**config.mk**
```make
export PLATFORM = asap7
export DESIGN_NAME = i2s_rx
export DESIGN_NICKNAME = d
export VERILOG_FILES = /design/src/rtl/i2s_pkg.sv /design/src/rtl/i2s_lrck_edge.sv /design/src/rtl/i2s_rx.sv
export SDC_FILE = /design/constraint.sdc
export NUM_CORES = 1
export LEC_CHECK = 0
export BUFFER_PORTS_ARGS = -buffer_cell BUFx3_ASAP7_75t_R
export CAP_MARGIN = 20
export CORE_AREA = 0.8 0.8 14.7 14.9
export CORNER = WC
export DETAILED_ROUTE_END_ITERATION = 12
export DIE_AREA = 0 0 15.5 15.7
export GPL_TIMING_DRIVEN = 0
export PLACE_DENSITY = 0.73
export SYNTH_ARGS = -nofsm -noshare
export SYNTH_HDL_FRONTEND = slang
export SYNTH_SLANG_ARGS = --single-unit
```
**constraint.sdc**
```tcl
# times in ps, capacitances in fF
create_clock -name sclk_in -period 360 [get_ports sclk_in]
set_clock_uncertainty 20 [all_clocks]
set_input_delay 54 -clock sclk_in [delete_from_list [all_inputs] [get_ports sclk_in]]
set_output_delay 54 -clock sclk_in [all_outputs]
set_load 1 [all_outputs]
```
**src/rtl/i2s_pkg.sv**
```systemverilog
// Shared I2S framing constants, common to the receiver and the transmitter.
package i2s_pkg;

    localparam logic CH_LEFT   = 1'b0;
    localparam logic CH_RIGHT  = 1'b1;
    localparam int   I2S_WIDTH = 32;

endpackage

```
**src/rtl/i2s_lrck_edge.sv**
```systemverilog
// LRCK two-stage delay: one-cycle slot pulse on every LRCK transition plus the current slot channel.
module i2s_lrck_edge
    import i2s_pkg::*;
(
    input  logic sclk_in,
    input  logic rst_n,
    input  logic lrck_in,
    output logic lrck_p,
    output logic lrck_ch
);

    logic lrck_d1;
    logic lrck_d2;

    always_ff @(posedge sclk_in or negedge rst_n) begin
        if (!rst_n) begin
            lrck_d1 <= CH_LEFT;
            lrck_d2 <= CH_LEFT;
        end else begin
            lrck_d1 <= lrck_in;
            lrck_d2 <= lrck_d1;
        end
    end

    assign lrck_p  = lrck_d1 ^ lrck_d2;
    assign lrck_ch = lrck_d1;

endmodule

```
**src/rtl/i2s_rx.sv**
```systemverilog
// I2S receiver: left-justified slot capture, L/R pairing and valid/ready delivery with overrun flag.
module i2s_rx
    import i2s_pkg::*;
#(
    parameter int pdata_width = I2S_WIDTH
) (
    input  logic                   sclk_in,
    input  logic                   rst_n,
    input  logic                   lrck_in,
    input  logic                   sdata_in,
    output logic [pdata_width-1:0] pldata_out,
    output logic [pdata_width-1:0] prdata_out,
    output logic                   pvalid_out,
    input  logic                   pready_in,
    output logic                   overrun_out
);

    localparam int CW = $clog2(pdata_width + 1);

    logic                   lrck_p;
    logic                   lrck_ch;
    logic                   ended_ch;
    logic                   pair_done;
    logic                   synced;
    logic                   left_ok;
    logic [CW-1:0]          cnt;
    logic [pdata_width-1:0] shift;
    logic [pdata_width-1:0] shift_nxt;
    logic [pdata_width-1:0] left_hold;

    i2s_lrck_edge u_lrck_edge (
        .sclk_in (sclk_in),
        .rst_n   (rst_n),
        .lrck_in (lrck_in),
        .lrck_p  (lrck_p),
        .lrck_ch (lrck_ch)
    );

    assign ended_ch  = ~lrck_ch;
    assign pair_done = lrck_p & synced & left_ok & (ended_ch == CH_RIGHT);

    // Bit cnt of the slot lands at position pdata_width-1-cnt (MSB first).
    always_comb begin
        shift_nxt = shift;
        for (int i = 0; i < pdata_width; i++) begin
            if (int'(cnt) == pdata_width - 1 - i) begin
                shift_nxt[i] = sdata_in;
            end
        end
    end

    always_ff @(posedge sclk_in or negedge rst_n) begin
        if (!rst_n) begin
            shift     <= '0;
            cnt       <= '0;
            synced    <= 1'b0;
            left_ok   <= 1'b0;
            left_hold <= '0;
        end else if (lrck_p) begin
            shift <= {sdata_in, {(pdata_width - 1){1'b0}}};
            cnt   <= CW'(1);
            // The slot in progress at reset release is partial, so it never commits.
            if (!synced) begin
                synced <= 1'b1;
            end else if (ended_ch == CH_LEFT) begin
                left_hold <= shift;
                left_ok   <= 1'b1;
            end else begin
                left_ok <= 1'b0;
            end
        end else if (int'(cnt) < pdata_width) begin
            shift <= shift_nxt;
            cnt   <= cnt + 1'b1;
        end
    end

    always_ff @(posedge sclk_in or negedge rst_n) begin
        if (!rst_n) begin
            pldata_out  <= '0;
            prdata_out  <= '0;
            pvalid_out  <= 1'b0;
            overrun_out <= 1'b0;
        end else begin
            overrun_out <= 1'b0;
            if (pair_done) begin
                // A transfer on the same edge frees the output register for the new pair.
                if (!pvalid_out || pready_in) begin
                    pldata_out <= left_hold;
                    prdata_out <= shift;
                    pvalid_out <= 1'b1;
                end else begin
                    overrun_out <= 1'b1;
                end
            end else if (pvalid_out && pready_in) begin
                pvalid_out <= 1'b0;
            end
        end
    end

endmodule
```
**asap7_excerpts/config.mk**
```make
# Excerpt of asap7/config.mk
# The design's config.mk overrides what is set with ?=.
export DONT_USE_CELLS          = *x1p*_ASAP7* *xp*_ASAP7*
export DONT_USE_CELLS          += SDF* ICG*
export IO_PLACER_H             ?= M4
export IO_PLACER_V             ?= M5
export PLACE_DENSITY ?= 0.60
export MIN_ROUTING_LAYER       ?= M2
export MIN_CLK_ROUTING_LAYER   ?= M4
export MAX_ROUTING_LAYER       ?= M7
```
**asap7_excerpts/tech.lef**
```lef
# Excerpt of asap7/lef/asap7_tech_1x_201209.lef
LAYER M1
  TYPE ROUTING ;
  DIRECTION VERTICAL ;
  PITCH 0.036 ;
  WIDTH 0.018 ;
END M1
LAYER M2
  TYPE ROUTING ;
  DIRECTION HORIZONTAL ;
  WIDTH 0.018 ;
  PITCH 0.045 0.036 ;
END M2
LAYER M3
  TYPE ROUTING ;
  DIRECTION VERTICAL ;
  PITCH 0.036 ;
  WIDTH 0.018 ;
END M3
LAYER M4
  TYPE ROUTING ;
  DIRECTION HORIZONTAL ;
  PITCH 0.048 ;
  WIDTH 0.024 ;
END M4
LAYER M5
  TYPE ROUTING ;
  DIRECTION VERTICAL ;
  PITCH 0.048 ;
  WIDTH 0.024 ;
END M5
LAYER M6
  TYPE ROUTING ;
  DIRECTION HORIZONTAL ;
  PITCH 0.064 ;
  WIDTH 0.032 ;
END M6
LAYER M7
  TYPE ROUTING ;
  DIRECTION VERTICAL ;
  PITCH 0.064 ;
  WIDTH 0.032 ;
  TYPE ROUTING ;
  DIRECTION VERTICAL ;
END M7
# Excerpt of asap7/lef/asap7sc7p5t_28_R_1x_220121a.lef
SITE asap7sc7p5t
  CLASS CORE ;
  SIZE 0.054 BY 0.270 ;
END asap7sc7p5t
```
**asap7_excerpts/setRC.tcl**
```tcl
# Excerpt of asap7/setRC.tcl
# kohm/um and fF/um, for estimates until the routed wires are extracted.
set_layer_rc -layer M2 -resistance 4.62311E-02 -capacitance 1.84542E-01
set_layer_rc -layer M3 -resistance 3.63251E-02 -capacitance 1.53955E-01
set_layer_rc -layer M4 -resistance 2.03083E-02 -capacitance 1.89434E-01
set_layer_rc -layer M5 -resistance 1.93005E-02 -capacitance 1.71593E-01
set_layer_rc -layer M6 -resistance 1.18619E-02 -capacitance 1.76146E-01
set_layer_rc -layer M7 -resistance 1.25311E-02 -capacitance 1.47030E-01
set_wire_rc -signal -resistance 3.23151E-02 -capacitance 1.73323E-01
set_wire_rc -clock -resistance 5.13971E-02 -capacitance 1.44549E-01
```
**asap7_excerpts/cells.lib**
```liberty
/* Parts of the Liberty data used for synthesis and timing (excerpt, values as in the source).
   Cells: for some kinds of gate, the type with the most instances after synthesis (run 1). It also
   covers part of the worst setup path after synthesis (run 1). Delay tables are given for some arcs
   of that path, cut to the rows and columns near its slews and loads. Where several tables fit an
   arc's edges, the slowest sets its delay; tables that set no delay on this path are left out. The
   other tables are samples, cut to their first index points. Units and nominal conditions, the same
   in each file, are given once. Other cells, attributes and tables are omitted. */
/* asap7/lib/NLDM/asap7sc7p5t_AO_RVT_SS_nldm_211120.lib.gz */
library (asap7sc7p5t_AO_RVT_SS_nldm_211120) {
  delay_model : table_lookup;
  capacitive_load_unit (1,ff);
  leakage_power_unit : "1pW";
  time_unit : "1ps";
  voltage_unit : "1V";
  nom_temperature : 100;
  nom_voltage : 0.63;
  operating_conditions (PVT_0P63V_100C) {
    process : 1;
    temperature : 100;
    voltage : 0.63;
  }
  power_lut_template (power_template_7x7_x1) {
    variable_1 : input_transition_time;
    variable_2 : total_output_net_capacitance;
  }
  cell (AOI21x1_ASAP7_75t_R) {
    area : 0.11664;
    leakage_power () {
      value : 1808.77;
    }
    pin (Y) {
      direction : output;
      function : "(!A1 * !B) + (!A2 * !B)";
      internal_power () {
        related_pin : "B";
        when : "(!A1 * !A2)";
        rise_power (power_template_7x7_x1) {
          index_1 ("5, 10");
          index_2 ("0.36, 0.72");
          values ( \
            "0.200652, 0.203109", \
            "0.197194, 0.198497" \
          );
        }
      }
    }
    pin (A1) {
      direction : input;
      capacitance : 1.02945;
    }
    pin (A2) {
      direction : input;
      capacitance : 0.885352;
    }
    pin (B) {
      direction : input;
      capacitance : 1.06635;
    }
  }
}
/* asap7/lib/NLDM/asap7sc7p5t_INVBUF_RVT_SS_nldm_220122.lib.gz */
library (asap7sc7p5t_INVBUF_RVT_SS_nldm_211120) {
  lu_table_template (delay_template_7x7_x1) {
    variable_1 : input_net_transition;
    variable_2 : total_output_net_capacitance;
  }
  cell (BUFx6f_ASAP7_75t_R) {
    area : 0.1458;
    pin (Y) {
      direction : output;
      function : "A";
      timing () {
        related_pin : "A";
        timing_sense : positive_unate;
        timing_type : combinational;
        cell_fall (delay_template_7x7_x1) {
          index_1 ("20, 40, 80, 160");
          index_2 ("2.88, 5.76, 11.52");
          values ( \
            "28.8082, 32.1925, 37.8381", \
            "35.6888, 39.0962, 44.7122", \
            "45.8207, 49.4843, 55.4354", \
            "59.1864, 63.2342, 69.599" \
          );
        }
      }
    }
    pin (A) {
      direction : input;
      capacitance : 1.11924;
    }
  }
  cell (INVx1_ASAP7_75t_R) {
    area : 0.04374;
    leakage_power () {
      value : 707.158;
    }
    pin (Y) {
      direction : output;
      function : "!A";
    }
    pin (A) {
      direction : input;
      capacitance : 0.578766;
    }
  }
  cell (INVx2_ASAP7_75t_R) {
    area : 0.05832;
    pin (Y) {
      direction : output;
      function : "!A";
      timing () {
        related_pin : "A";
        timing_sense : negative_unate;
        timing_type : combinational;
        cell_fall (delay_template_7x7_x1) {
          index_1 ("80, 160, 320");
          index_2 ("1.44, 2.88, 5.76");
          values ( \
            "23.0666, 31.2309, 43.3065", \
            "31.041, 42.288, 59.2652", \
            "41.5641, 57.5085, 81.2322" \
          );
        }
      }
    }
    pin (A) {
      direction : input;
      capacitance : 1.10936;
    }
  }
}
/* asap7/lib/NLDM/asap7sc7p5t_OA_RVT_SS_nldm_211120.lib.gz */
library (asap7sc7p5t_OA_RVT_SS_nldm_211120) {
  lu_table_template (delay_template_7x7_x1) {
    variable_1 : input_net_transition;
    variable_2 : total_output_net_capacitance;
  }
  cell (OA21x2_ASAP7_75t_R) {
    area : 0.10206;
    leakage_power () {
      value : 2495.68;
    }
    pin (Y) {
      direction : output;
      function : "(A1 * B) + (A2 * B)";
      timing () {
        related_pin : "B";
        timing_sense : positive_unate;
        timing_type : combinational;
        when : "(A1 * !A2)";
        cell_rise (delay_template_7x7_x1) {
          index_1 ("20, 40, 80");
          index_2 ("1.44, 2.88, 5.76");
          values ( \
            "35.238, 41.0318, 51.1656", \
            "40.1875, 45.9779, 56.11", \
            "48.4416, 54.4008, 64.7197" \
          );
        }
      }
    }
    pin (A1) {
      direction : input;
      capacitance : 0.513005;
    }
    pin (A2) {
      direction : input;
      capacitance : 0.542924;
    }
    pin (B) {
      direction : input;
      capacitance : 0.531608;
    }
  }
}
/* asap7/lib/NLDM/asap7sc7p5t_SEQ_RVT_SS_nldm_220123.lib */
library (asap7sc7p5t_SEQ_RVT_SS_nldm_220123) {
  lu_table_template (delay_template_7x7) {
    variable_1 : input_net_transition;
    variable_2 : total_output_net_capacitance;
  }
  power_lut_template (passive_power_template_7x1) {
    variable_1 : input_transition_time;
  }
  cell (DFFASRHQNx1_ASAP7_75t_R) {
    area : 0.37908;
    leakage_power () {
      value : 4004.39;
    }
    pin (QN) {
      direction : output;
      function : "IQN";
      timing () {
        related_pin : "CLK";
        timing_sense : non_unate;
        timing_type : rising_edge;
        cell_rise (delay_template_7x7) {
          index_1 ("5, 10, 20");
          index_2 ("2.88, 5.76");
          values ( \
            "97.0244, 119.339", \
            "98.8772, 121.191", \
            "102.605, 124.919" \
          );
        }
      }
    }
    pin (CLK) {
      direction : input;
      capacitance : 0.433982;
      internal_power () {
        when : "(!D * !RESETN * !SETN * !QN)";
        rise_power (passive_power_template_7x1) {
          index_1 ("5, 10");
          values ( \
            "0.212268, 0.210696" \
          );
        }
      }
    }
    pin (D) {
      direction : input;
      capacitance : 0.527811;
    }
    pin (RESETN) {
      direction : input;
      capacitance : 0.704025;
    }
    pin (SETN) {
      direction : input;
      capacitance : 1.02641;
    }
    ff (IQN,IQNN) {
      clear : "!SETN";
      clocked_on : "CLK";
      next_state : "!D";
      preset : "!RESETN";
    }
  }
}
/* asap7/lib/NLDM/asap7sc7p5t_SIMPLE_RVT_SS_nldm_211120.lib.gz */
library (asap7sc7p5t_SIMPLE_RVT_SS_nldm_211120) {
  lu_table_template (delay_template_7x7_x1) {
    variable_1 : input_net_transition;
    variable_2 : total_output_net_capacitance;
  }
  cell (AND2x2_ASAP7_75t_R) {
    area : 0.08748;
    leakage_power () {
      value : 2258.46;
    }
    pin (Y) {
      direction : output;
      function : "(A * B)";
    }
    pin (A) {
      direction : input;
      capacitance : 0.447496;
    }
    pin (B) {
      direction : input;
      capacitance : 0.490388;
    }
  }
  cell (NAND2x1_ASAP7_75t_R) {
    area : 0.08748;
    pin (Y) {
      direction : output;
      function : "(!A) + (!B)";
      timing () {
        related_pin : "B";
        timing_sense : negative_unate;
        timing_type : combinational;
        cell_rise (delay_template_7x7_x1) {
          index_1 ("20, 40");
          index_2 ("0.72, 1.44");
          values ( \
            "17.548, 22.3197", \
            "23.1055, 29.3877" \
          );
        }
      }
    }
    pin (A) {
      direction : input;
      capacitance : 0.924899;
    }
    pin (B) {
      direction : input;
      capacitance : 0.924444;
    }
  }
  cell (OR5x1_ASAP7_75t_R) {
    area : 0.11664;
    pin (Y) {
      direction : output;
      function : "(A) + (B) + (C) + (D) + (E)";
      timing () {
        related_pin : "D";
        timing_sense : positive_unate;
        timing_type : combinational;
        cell_fall (delay_template_7x7_x1) {
          index_1 ("10, 20, 40, 80");
          index_2 ("1.44, 2.88");
          values ( \
            "77.7571, 88.9359", \
            "79.7066, 90.896", \
            "82.9926, 94.1743", \
            "88.6694, 99.8168" \
          );
        }
      }
    }
    pin (A) {
      direction : input;
      capacitance : 0.483058;
    }
    pin (B) {
      direction : input;
      capacitance : 0.434739;
    }
    pin (C) {
      direction : input;
      capacitance : 0.433194;
    }
    pin (D) {
      direction : input;
      capacitance : 0.434474;
    }
    pin (E) {
      direction : input;
      capacitance : 0.47167;
    }
  }
}
```
Word-level counts from Yosys, hierarchy flattened
Cells that the tools add are included.
Widths: inputs -> output; s select.

storage, ports and cells
  flip-flop bits (word level) = 140
  output and inout bits = 66
  logic and storage cells = 197
  input port bits = 5

operators by class
  magnitude comparators = 1
  mux-type cells = 42
  bitwise logic cells = 5
  reduce and logical (&&, ||, !) cells = 74
  equal/unequal tests = 32
  add/sub/neg operators = 1

operator list
  cell                 number
  $eq 6x6->1 const B   16
  $reduce_and 2->1     35
  $reduce_bool 2->1    34
  $mux 32              2
  $eq 6x5->1 const B   8
  $mux 1               38
  $eq 6x4->1 const B   4
  $eq 6x3->1 const B   2
  $mux 6               2
  $add 6x1->6 const B  1
  $eq 6x2->1 const B   1
  $logic_not 6->1      1
  $lt 6x6->1 const B   1
  $and 1x1->1          3
  $reduce_and 3->1     1
  $ne 2x1->1 const B   1
  $logic_and 1x1->1    1
  $logic_not 1->1      1
  $logic_or 1x1->1     1
  $not 1->1            1
  $xor 1x1->1          1

Logic depth before layout (Yosys ltp)
Gate-level depths: netlist (run 1).

  depth in word-level cells = 6
  gate-level depth with buffers = 6

Hierarchy
Synthesis (run 1) repeated with hierarchy kept, for this count alone.

second synthesis, totals
  cell total of the unflattened synthesis = 585
  area, all modules = 98.094 um^2

modules (own cells, without submodules)
  module         area each (um^2)  sequential area each (um^2)  instances  cells each
  i2s_rx         97.074            52.313                       1          580
  i2s_lrck_edge  1.021             0.758                        1          5

Worst setup path after synthesis (run 1)
Ideal clock, no wire load.

  path type = register to register
  start point = register u_lrck_edge.lrck_d1 (netlist: u_lrck_edge.lrck_ch)
  end point = register prdata_out[16]
  clock period less this slack = 408.1 ps
  data arrival time = 354.1 ps
  setup time = 34.0 ps
  cell stages (with the launch flop) = 7
  data required time = 306.0 ps
  path buffers = 2
  setup slack = -48.1 ps
  cell sequence = DFFASRHQNx1 INVx2 OR5x1 BUFx6f BUFx6f NAND2x1 OA21x2

between the ends
  longest elaborated chain between the ends = 5
  elaborated cells between the ends (all ways) = 6
  classes of those cells = bitwise: 5; reduce/logical: 1

ends and longest elaborated chain
  item                                   line                 RTL
  start, declared                        i2s_lrck_edge.sv:12  logic lrck_d1;
  start signal, assigned                 i2s_lrck_edge.sv:20  lrck_d1 <= lrck_in;
  $xor 1x1->1                            i2s_lrck_edge.sv:25  assign lrck_p = lrck_d1 ^ lrck_d2;
  $and 1x1->1 (2 in a row)               i2s_rx.sv:40         assign pair_done = lrck_p & synced & left_ok & (ended_ch == CH_RIGHT);
  $and 1x1->1 (*)                        i2s_rx.sv:40
  $reduce_and 2->1 (no source line) (*)  n/a
  end signal, assigned                   i2s_rx.sv:89         prdata_out <= shift;
  end, declared                          i2s_rx.sv:12         output logic [pdata_width-1:0] prdata_out,

Every way passes the cells marked *; elsewhere a longest branch is shown, timed or not.
A chain may end at the register's enable or synchronous reset.

Worst setup path in the final report (run 1)
  start point = register pvalid_out
  end point = register prdata_out[22]

between the ends
  longest elaborated chain between the ends = 3

ends and longest elaborated chain
  item                               line          RTL
  start, declared                    i2s_rx.sv:13  output logic pvalid_out,
  start signal, assigned             i2s_rx.sv:81  pvalid_out <= 1'b0;
  start signal, assigned             i2s_rx.sv:90  pvalid_out <= 1'b1;
  start signal, assigned             i2s_rx.sv:95  pvalid_out <= 1'b0;
  $logic_not 1->1                    i2s_rx.sv:87  if (!pvalid_out || pready_in) begin
  $logic_or 1x1->1                   i2s_rx.sv:87
  $reduce_and 2->1 (no source line)  n/a

Every way passes these cells.

Cells and area after synthesis (run 1), for the excerpt's cell types
instances and area
  library cell      number  area of all instances (um^2)
  DFFASRHQNx1       140     53.071
  AOI21x1           91      10.614
  INVx1             88      3.849
  AND2x2            61      5.336
  OA21x2            45      4.593
  NAND2x1           29      2.537
  BUFx6f            7       1.021
  OR5x1             2       0.233
  INVx2             1       0.058
  other types (16)  135     13.559
  all cells         599     94.872

Worst setup path after synthesis (run 1), arc by arc
Ideal clock, no wire load.

start of the path
  path type = register to register
  clock arrival at the launching flip-flop = 0.0 ps

arcs
  library cell  arc        edge in and out  input slew (ps)  fanout  load capacitance (fF)  arc delay (ps)  output arrival (ps)
  DFFASRHQNx1   CLK to QN  rise to rise     0.0              6       4.44                   107.3           107.3
  INVx2         A to Y     rise to fall     83.2             4       1.98                   26.5            133.8
  OR5x1         D to Y     fall to fall     28.4             4       2.64                   90.4            224.2
  BUFx6f        A to Y     fall to fall     46.8             10      9.00                   44.0            268.2
  BUFx6f        A to Y     fall to fall     23.1             10      8.48                   35.9            304.1
  NAND2x1       B to Y     fall to rise     21.6             1       0.53                   16.7            320.8
  OA21x2        B to Y     rise to rise     26.7             1       0.53                   33.2            354.1

end of the path
  data arrival time = 354.1 ps
  data required time = 306.0 ps
  setup slack = -48.1 ps

==> results of run 1 <==
## synth_stat cells
cell,instances
DFFASRHQNx1,140
AOI21x1,91
INVx1,88
AND2x2,61
OA21x2,45
NAND2x1,29
BUFx2,26
AND3x1,25
AND2x4,18
AO21x1,15
NOR2x1,15
OA211x2,11
BUFx6f,7
AND4x1,5
OR4x1,5
OAI21x1,3
OR3x1,3
BUFx12f,2
OR2x2,2
OR5x1,2
XNOR2x2,2
BUFx3,1
INVx2,1
TIEHIx1,1
XOR2x2,1
## what timing repair did
| item | in CTS | in global routing |
|---|---|---|
| hold buffers | 12 | 0 |
| pin swaps | 12 | 8 |
| gates cloned | 8 | 4 |
| gates resized for setup | 81 | 67 |
| setup buffers | 26 | 23 |
| setup endpoints to repair | 133 | 141 |
| endpoints found under the hold margin | 145 | 0 |
## registers in the layout, summed over array words and instances, names as in the netlist
register and flops:
u_lrck_edge.lrck_ch 1, pldata_out 32, prdata_out 32, u_lrck_edge.lrck_d2 1, left_hold 32, overrun_out 1, synced 1, cnt 6
shift 32, pvalid_out 1, left_ok 1
## metrics by stage
step / util (%) / hold slack [ps] / power [mW]
after floorplan: - / 5.75 / 0.633
final: 66.1 / 7.78 / 1.14
after detailed placement: 57.3 / 37.9 / 0.742
after global placement: 56.8 / 38.8 / 0.735
after global routing: 66.1 / 1.21 / 1.18
after CTS: 63.3 / 4.06 / 1.11
## layout make-up
type	count	area [um2]	area share [%]
plain buffers	33	5.16	4.01
clock buffers	23	4.40	3.42
clock inverters	9	0.685	0.532
inverters	89	3.98	3.09
multi-input cells	333	37.2	28.9
flip-flops and latches	140	53.1	41.2
well taps	104	3.03	2.36
tie cells	140	6.12	4.76
repair buffers	143	15.0	11.7
## routing by layer
metal / up-vias / track usage [%] / routed length (um) / part of all wire [%]
M1: 2368 / - / - / -
M2: 3533 / 21.1 / 670 / 36
M3: 370 / 20.3 / 995 / 53
M4: 71 / 2.19 / 143 / 7.7
M5: 0 / 2.65 / 58 / 3.1
M6: 0 / 0 / 0 / 0
M7: - / 0 / 0 / 0
## power breakdown
group	total [mW]	leakage, nW	internal, mW	switching, mW
registers	0.434	329	0.382	0.0521
clock network	0.345	100	0.205	0.140
logic	0.364	984	0.217	0.146
total	1.14	1410	0.804	0.338
## final timing paths
kind	from	endpoint	depth (start not counted)
worst max-delay path	pvalid_out	prdata_out[22]	6
worst min-delay path	sdata_in	shift[12]	4
worst max register to register	pvalid_out	prdata_out[22]	6
worst min register to register	left_hold[6]	pldata_out[6]	1
max in group asynchronous	rst_n	shift[12]	5
min in group asynchronous	rst_n	pldata_out[20]	4
## cell families (layout without fill, tap and decap cells)
family | count (synthesis) | count (layout) | synth area share [%]
buffers and inverters | 125 | 297 | 7.84
AND/OR/NAND/NOR | 165 | 165 | 16.5
flip-flops | 140 | 140 | 55.9
other | 1 | 140 | 0.0461
AO/OA/AOI/OAI | 165 | 165 | 19.1
XOR/XNOR | 3 | 3 | 0.507
## worst max-delay path, stage by stage, from the launching register on
cell and delay [ps]:
DFFASRHQNx1 93, NOR2x1 29, OR5x1 98, BUFx6f 48, BUFx12f 35, NAND2x1 17
OA21x2 36
==> reports/qor.yml, run 1 <==
floorplan:
  fp.dieW_um: 15.5
  die_h_um: 15.7
  placeableCoreArea_um2: 195
  dieArea_um2: 243
  row_count: 52
  num_io_pins: 71
  start_util_pct: 48.7
cells_and_area:
  layout_common_cells: "140 x DFFASRHQNx1, 140 x TIEHIx1, 91 x AOI21x1, 84 x BUFx3, 83 x INVx1"
  final_cells: 1014
  final_nets: 902
  diodes: 0
  syn2layout_area_growth_pct: 35.7
  fill_cells: 912
  final_area_um2: 129
  drive_above_1_share_pct: 40.8
run:
  cap_viol_max_count: 0
detailed_routing:
  drc: 0
  ant_nets: 0
  wirelength_um: 1870
  dr.pass1.iters: 4
  wire_per_inst_um: 1.84
  vias: 6342
  via_per_inst: 6.25
  drt_iter0_markers: 107
run_status:
  failed_checks: "setup timing"
  outcome: "complete, but fails checks"
global_routing:
  grt_max_degree: 61
  overflow: 0
  grt_first_pass_wirelength_um: 2950
  grt_pass1_vias: 5830
  track_usage_pct: 9.47
placement:
  dpl.cell_count: 914
  post-place-ws_ps: -84.6
  dpl.hpwl_um: 1300
  port_buffers: 70
  placed_area_um2: 112
  gpl.final_weighted_congestion: 0.569
cts:
  htreeDepth: 4
  cts_buffer_depth: 2
  root_buffer: "BUFx4"
  clock-sinks: 140
  clkTransAtPathRegs_ps: 22
  insertion_delay_ps: 124
  cts_made_buffers: 17
  cts_tree: "done"
worst_setup_path:
  cp-end-kind: "flip-flop"
  cp_data_arrival_time_ps: 482
  cp_max_fo: 10
  start_kind: "flip-flop"
  rrSetupSlack_ps: -53
  cp.required_ps: 430
  criticalPathCategory: "reg2reg"
timing:
  finalCritPeriodShare_pct: 115
  fin_tns_setup_ps: -4242
  slew_headroom_pct: 40.1
  hold_violations: 0
  layout_min_cycle_time_ps: 413
  layout_setup_ws_ps: -52.7
  finalSetupViolCount: 129
  tightest_slew_ps: 192
  final_max_slew_viol_count: 0
  rsz0062_at_grt: "yes"
  fmax_ghz: 2.42
synth:
  yosys_warnings: 1
  synth_cell_types: 25
  syn_area_per_cell_um2: 0.158
  netlist_area_um2: 94.9
  yosysTopAreaCellShare_pct: 55.9
  synthCells: 599
  synth_top_area_cell: "DFFASRHQNx1"
  synth_area_leaders: "DFFASRHQNx1 56%, AOI21x1 11%, AND2x2 5.6%, OA21x2 4.8%, INVx1 4.1%"
  yosysSeqAreaShare_pct: 55.9
  synth_seq_cells: 140
power:
  vdd_drop_max_mv: 3.11
  power_per_cell_area_mw_per_mm2: 8880
  power.leakage_nw: 1410
worst_hold_path:
  hold_path_class: "in2reg"
(Power assumes the default switching activity.)
==> run 2: changes to the inputs <==
--- a/config.mk
+++ b/config.mk
@@ -5,14 +5,15 @@
 export SDC_FILE = /design/constraint.sdc
 export NUM_CORES = 1
 export LEC_CHECK = 0
+export ABC_AREA = 1
 export BUFFER_PORTS_ARGS = -buffer_cell BUFx3_ASAP7_75t_R
 export CAP_MARGIN = 20
-export CORE_AREA = 0.8 0.8 14.7 14.9
+export CORE_AREA = 0.8 0.8 16.3 16.5
 export CORNER = WC
 export DETAILED_ROUTE_END_ITERATION = 12
-export DIE_AREA = 0 0 15.5 15.7
+export DIE_AREA = 0 0 17.1 17.3
 export GPL_TIMING_DRIVEN = 0
-export PLACE_DENSITY = 0.73
+export PLACE_DENSITY = 0.72
 export SYNTH_ARGS = -nofsm -noshare
 export SYNTH_HDL_FRONTEND = slang
 export SYNTH_SLANG_ARGS = --single-unit
==> reports/qor.yml, run 2 <==
run_status:
  outcome: "complete, but fails checks"  # unchanged
  failed_checks: "setup timing"  # unchanged
global_routing:
  grt_pass1_vias: 6617  # was 5,830
  track_usage_pct: 9.27  # was 9.47%
  grt_max_degree: 53  # was 61
  grt_first_pass_wirelength_um: 3470  # was 2950 um
  overflow: 0  # unchanged
worst_hold_path:
  hold_path_class: "in2reg"  # unchanged
  hold_depth: 5  # was 4
worst_setup_path:
  crit_path_top_delay_cell: "DFFASRHQNx1"  # was OR5x1
  cp-end-kind: "flip-flop"  # unchanged
  cp_data_arrival_time_ps: 445  # was 482 ps
  critical_path.max_stage_delay_ps: 97  # was 98 ps
  cp.required_ps: 430  # about the same
  criticalPathCategory: "reg2reg"  # unchanged
  start_kind: "flip-flop"  # unchanged
  r2r_cells: 6  # unchanged
  path_cells: "BUFx3, XNOR2x2, AND2x4, BUFx6f, NOR2x1, NOR2x2"  # was NOR2x1, OR5x1, BUFx6f, BUFx12f, NAND2x1, OA21x2
  cp_max_fo: 5  # was 10
synth:
  synth_flop_cell: "DFFASRHQNx1"  # unchanged
  yosys_warnings: 1  # unchanged
  synth_seq_cells: 140  # unchanged
  netlist_area_um2: 117  # was 94.9 um2
  yosysTopAreaCellShare_pct: 45.2  # was 55.9%
  async_flop_share_pct: 100  # unchanged
  synth_top_area_cell: "DFFASRHQNx1"  # unchanged
  synthCells: 748  # was 599
  yosysSeqAreaShare_pct: 45.2  # was 55.9%
  synth_cell_types: 29  # was 25
  synth.most_common_cell: "DFFASRHQNx1"  # unchanged
  ys_top_cells_by_count: "140 x DFFASRHQNx1, 134 x INVx1, 93 x NAND3x1"  # was 140 x DFFASRHQNx1, 91 x AOI21x1, 88 x INVx1
  synth_area_leaders: "DFFASRHQNx1 45%, NAND3x1 13%, NOR2x1 6.9%, OAI21x1 6.7%, INVx1 5.0%"  # was DFFASRHQNx1 56%, AOI21x1 11%, AND2x2 5.6%, OA21x2 4.8%, INVx1 4.1%
  syn_area_per_cell_um2: 0.157  # was 0.158 um2
power:
  power.leakage_nw: 1880  # was 1410 nW
  power_per_cell_area_mw_per_mm2: 6690  # was 8880 mW/mm2
  vdd_drop_max_mv: 3.17  # was 3.11 mV
  power_mw: 1.02  # was 1.14 mW
detailed_routing:
  drt_iter0_markers: 155  # was 107
  route.m3.wl_um: 1190  # was 995 um
  wire_per_inst_um: 1.91  # was 1.84 um
  wl_m4_um: 177  # was 143 um
  wirelength_um: 2250  # was 1870 um
  drc: 0  # unchanged
  vias: 7293  # was 6,342
  wl_m2_um: 834  # was 670 um
  via_per_inst: 6.18  # was 6.25
  dr.pass1.iters: 4  # unchanged
  ant_nets: 0  # unchanged
cts:
  cts_buffer_depth: 2  # unchanged
  clock-sinks: 140  # unchanged
  cts_tree: "done"  # unchanged
  htreeDepth: 4  # unchanged
  root_buffer: "BUFx4"  # unchanged
  cts_made_buffers: 17  # unchanged
  insertion_delay_ps: 124  # about the same
  clkTransAtPathRegs_ps: 22  # about the same
floorplan:
  num_io_pins: 71  # unchanged
  fp.dieW_um: 17.1  # was 15.5 um
  die_h_um: 17.3  # was 15.7 um
  start_util_pct: 48.5  # was 48.7%
  row_count: 58  # was 52
  dieArea_um2: 296  # was 243 um2
  placeableCoreArea_um2: 242  # was 195 um2
timing:
  final_max_slew_viol_count: 0  # unchanged
  slew_headroom_pct: 22.1  # was 40.1%
  rsz0062_at_grt: "yes"  # unchanged
  fmax_ghz: 2.67  # was 2.42 GHz
  fin_tns_setup_ps: -842  # was -4242 ps
  finalSetupViolCount: 109  # was 129
  finalCritPeriodShare_pct: 104  # was 115%
  tightest_slew_ps: 249  # was 192 ps
  layout_setup_ws_ps: -14.9  # was -52.7 ps
  hold_violations: 0  # unchanged
  layout_min_cycle_time_ps: 375  # was 413 ps
placement:
  post-place-ws_ps: -32.6  # was -84.6 ps
  port_buffers: 70  # unchanged
  dpl.hpwl_um: 1500  # was 1300 um
  placed_area_um2: 134  # was 112 um2
  gpl.final_weighted_congestion: 0.567  # was 0.569
cells_and_area:
  layout_common_cells: "140 x DFFASRHQNx1, 140 x TIEHIx1, 134 x INVx1, 86 x NOR2x1, 77 x NAND3x1"  # was 140 x DFFASRHQNx1, 140 x TIEHIx1, 91 x AOI21x1, 84 x BUFx3, 83 x INVx1
  final_area_um2: 152  # was 129 um2
  syn2layout_area_growth_pct: 29.8  # was 35.7%
  diodes: 0  # unchanged
  drive_above_1_share_pct: 32.6  # was 40.8%
  final_nets: 1058  # was 902
run:
  cap_viol_max_count: 0  # unchanged
[run 2: cell types whose count changed in the layout (fill, tap and decap cells not counted), sizes merged, moves of 23 or more]
cell / delta
NAND2: +29
OAI21: +64
NOR2: +104
AND2: -65
AOI21: -89
INV: +53
NAND3: +94
AND3: -23
[run 2: cell type report]
cell class                 instances  area (um2)
fill                            1169        89.4
multi-input combinational        420        53.2
sequential                       140        53.1
timing repair buffer             147        16.1
buffer                            44        9.04
inverter                         143        6.43
tie                              140        6.12
clock buffer                      23        4.37
tap                              116        3.38
clock inverter                     8       0.685
[run 2: worst paths after layout]
| path | startpoint | to | slack, ps |
|---|---|---|---|
| max in group asynchronous | rst_n | shift[2] | 182 |
| worst min-delay path | lrck_in | u_lrck_edge.lrck_ch | 14 |
| worst max register to register | u_lrck_edge.lrck_d2 | shift[17] | -15 |
| worst max-delay path | u_lrck_edge.lrck_d2 | shift[17] | -15 |
| min in group asynchronous | rst_n | pldata_out[28] | 26 |
| worst min register to register | prdata_out[29] | prdata_out[29] | 61 |
[run 2: metrics by stage]
step	hold slack [ps]	utilization (%)	cells
5_1_grt	9.37	63.0	1181
2_1_floorplan	5.75	-	887
3_5_place_dp	38.7	55.4	1075
3_3_place_gp	38.8	55.0	1073
4_1_cts	11.2	61.3	1156
6_report	14.0	63.0	1181
[run 2: kinds of logic after synthesis]
family	after synthesis	share of synthesized area (%)
AO/OA/AOI/OAI	106	10.1
XOR/XNOR	3	0.410
flip-flops	140	45.2
other	1	0.0373
AND/OR/NAND/NOR	310	32.3
buffers and inverters	188	12.0
[run 2: worst max-delay path: cells and delay by family, from the launching register on]
| family | cells | cell delay [ps] |
|---|---|---|
| XOR/XNOR | 1 | 55 |
| buffers and inverters | 2 | 81 |
| AND/OR/NAND/NOR | 3 | 87 |
| flip-flops | 1 | 97 |
[run 2: timing repair]
item | CTS | global route
pin swaps | 7 | 3
cloned | 15 | 4
setup buffers | 23 | 22
endpoints found under the hold margin | 90 | 0
gates resized for setup | 78 | 31
hold buffers | 12 | 0
setup endpoints to repair | 126 | 145
[run 2: power breakdown]
part           switching [mW]  total [mW]  internal (mW)
Clock                   0.144       0.348          0.204
Combinational           0.164       0.306          0.141
Sequential             0.0327       0.366          0.333
Total                   0.341        1.02          0.677
[run 2: routing by layer]
layer | GRT usage (%) | part of all wire, % | vias up
M1 | - | - | 2746
M2 | 21.9 | 37 | 4125
M3 | 19.4 | 53 | 354
M4 | 1.72 | 7.9 | 66
M5 | 2.32 | 2.4 | 2
M6 | 0 | 0 | 0
M7 | 0 | 0 | -
==> run 3: changes to the inputs <==
--- a/config.mk
+++ b/config.mk
@@ -5,15 +5,16 @@
 export SDC_FILE = /design/constraint.sdc
 export NUM_CORES = 1
 export LEC_CHECK = 0
-export ABC_AREA = 1
+export ABC_AREA = 0
 export BUFFER_PORTS_ARGS = -buffer_cell BUFx3_ASAP7_75t_R
 export CAP_MARGIN = 20
-export CORE_AREA = 0.8 0.8 16.3 16.5
+export CORE_AREA = 0.8 0.8 14.7 14.9
 export CORNER = WC
 export DETAILED_ROUTE_END_ITERATION = 12
-export DIE_AREA = 0 0 17.1 17.3
+export DIE_AREA = 0 0 15.5 15.7
 export GPL_TIMING_DRIVEN = 0
-export PLACE_DENSITY = 0.72
+export HOLD_SLACK_MARGIN = 2.0
+export PLACE_DENSITY = 0.73
 export SYNTH_ARGS = -nofsm -noshare
 export SYNTH_HDL_FRONTEND = slang
 export SYNTH_SLANG_ARGS = --single-unit
==> reports/qor.yml, run 3 (synthesized netlist as in run 1, its figures left out) <==
run_status:
  outcome: "complete, but fails checks"  # unchanged
  failed_checks: "setup timing"  # unchanged
power:
  power_mw: 1.14  # was 1.02 mW
  vdd_drop_max_mv: 3.10  # was 3.17 mV
  power.leakage_nw: 1410  # was 1880 nW
  power_per_cell_area_mw_per_mm2: 8880  # was 6690 mW/mm2
cts:
  clkTransAtPathRegs_ps: 23  # was 22 ps
  htreeDepth: 4  # unchanged
  clock-sinks: 140  # unchanged
  insertion_delay_ps: 124  # about the same
  root_buffer: "BUFx4"  # unchanged
  cts_buffer_depth: 2  # unchanged
  cts_tree: "done"  # unchanged
  cts_made_buffers: 17  # unchanged
placement:
  placed_area_um2: 112  # was 134 um2
  dpl.hpwl_um: 1300  # was 1500 um
  gpl.final_weighted_congestion: 0.569  # was 0.567
  port_buffers: 70  # unchanged
floorplan:
  row_count: 52  # was 58
  fp.dieW_um: 15.5  # was 17.1 um
  dieArea_um2: 243  # was 296 um2
  placeableCoreArea_um2: 195  # was 242 um2
  start_util_pct: 48.7  # was 48.5%
  num_io_pins: 71  # unchanged
  die_h_um: 15.7  # was 17.3 um
worst_setup_path:
  cp_data_arrival_time_ps: 482  # was 445 ps
  critical_path.max_stage_delay_ps: 98  # was 97 ps
  cp_max_fo: 10  # was 5
  r2r-start: "pvalid_out"  # was u_lrck_edge.lrck_d2
  criticalPathCategory: "reg2reg"  # unchanged
  worst_path_dominant_cell_family: "simple AND/OR/NAND/NOR gates"  # was flip-flops
  path_buf_inv: 2  # unchanged
  cp-end-kind: "flip-flop"  # unchanged
  cp.required_ps: 430  # about the same
  path_cells: "NOR2x1, OR5x1, BUFx6f, BUFx12f, NAND2x1, OA21x2"  # was BUFx3, XNOR2x2, AND2x4, BUFx6f, NOR2x1, NOR2x2
  start_kind: "flip-flop"  # unchanged
  crit_path_top_delay_cell: "OR5x1"  # was DFFASRHQNx1
  crit_start: "pvalid_out"  # was u_lrck_edge.lrck_d2
detailed_routing:
  ant_nets: 0  # unchanged
  wirelength_um: 1870  # was 2250 um
  vias: 6317  # was 7,293
  dr.pass1.iters: 3  # was 4
  wire_per_inst_um: 1.84  # was 1.91 um
  drt_iter0_markers: 115  # was 155
  drc: 0  # unchanged
  via_per_inst: 6.22  # was 6.18
cells_and_area:
  final_area_um2: 129  # was 152 um2
  fill_cells: 911  # was 1,169
  layout_common_cells: "140 x DFFASRHQNx1, 140 x TIEHIx1, 91 x AOI21x1, 84 x BUFx3, 83 x INVx1"  # was 140 x DFFASRHQNx1, 140 x TIEHIx1, 134 x INVx1, 86 x NOR2x1, 77 x NAND3x1
  diodes: 0  # unchanged
  syn2layout_area_growth_pct: 35.8  # was 29.8%
  utilization_pct: 66.1  # was 63.0%
  final_nets: 903  # was 1,058
  drive_above_1_share_pct: 40.8  # was 32.6%
timing:
  layout_min_cycle_time_ps: 413  # was 375 ps
  final_max_slew_viol_count: 0  # unchanged
  fmax_ghz: 2.42  # was 2.67 GHz
  finalSetupViolCount: 128  # was 109
  layout_setup_ws_ps: -52.6  # was -14.9 ps
  holdWs_ps: 9.71  # was 14.0 ps
  slew_headroom_pct: 40.1  # was 22.1%
  rsz0062_at_grt: "yes"  # unchanged
  hold_violations: 0  # unchanged
  finalCritPeriodShare_pct: 115  # was 104%
  fin_tns_setup_ps: -4235  # was -842 ps
  tightest_slew_ps: 192  # was 249 ps
global_routing:
  use_m2_pct: 21.1  # was 21.9%
  grt_first_pass_wirelength_um: 2950  # was 3470 um
  grt_use_m4_pct: 2.19  # was 1.72%
  grt_max_degree: 61  # was 53
  grt_pass1_vias: 5830  # was 6,617
  use_m3_pct: 20.3  # was 19.4%
  track_usage_pct: 9.47  # was 9.27%
  overflow: 0  # unchanged
  top_usage_layer: "M2"  # unchanged
worst_hold_path:
  hold_path_class: "in2async"  # was in2reg
run:
  cap_viol_max_count: 0  # unchanged
run 3: per-layer routing:
layer / wire length [um] / share of wire (%) / vias to the layer above
M1: - / - / 2370
M2: 682 / 37 / 3548
M3: 997 / 53 / 331
M4: 130 / 7.0 / 68
M5: 58 / 3.1 / 0
M6: 0 / 0 / 0
M7: 0 / 0 / -
run 3: power breakdown:
| group | switching (mW) | internal (mW) |
|---|---|---|
| clock | 0.140 | 0.205 |
| combinational | 0.146 | 0.217 |
| sequential | 0.0523 | 0.382 |
| total | 0.339 | 0.804 |
run 3: final timing paths:
check,endpoint,slack [ps],depth (start not counted)
max in group asynchronous,shift[12],147,5
worst max-delay path,prdata_out[22],-53,6
worst min-delay path,pldata_out[20],10,4
worst min register to register,pldata_out[6],61,1
worst max register to register,prdata_out[22],-53,6
min in group sclk_in,overrun_out,11,6
run 3: repair_timing:
item | 4_1_cts | 5_1_grt
pin swaps | 12 | 8
setup endpoints to repair | 133 | 141
resized for setup | 81 | 67
hold buffers | 12 | 1
gates cloned | 8 | 4
setup buffers | 26 | 23
endpoints found under the hold margin | 154 | 1
run 3: tightest hold or removal path, cell delays in order:
cell and delay, ps:
BUFx2 19, BUFx2 24, BUFx6f 20, BUFx2 86
run 3: layout make-up:
cell class / instances / area, um2 / area share (%)
tie cells: 140 / 6.12 / 4.75
plain buffers: 33 / 5.16 / 4.01
clock inverters: 9 / 0.685 / 0.532
multi-input cells: 333 / 37.2 / 28.9
repair buffers: 144 / 15.1 / 11.7
clock buffers: 23 / 4.40 / 3.42
flip-flops and latches: 140 / 53.1 / 41.2
inverters: 89 / 3.98 / 3.09
well taps: 104 / 3.03 / 2.35
run 3: metrics by stage:
stage | std cells | setup slack, ps
final | 1015 | -52.6
after global routing | 1015 | -62.7
after CTS | 992 | -50.7
after detailed placement | 914 | -84.6
after global placement | 912 | -72.1
after floorplan | 738 | -44.7
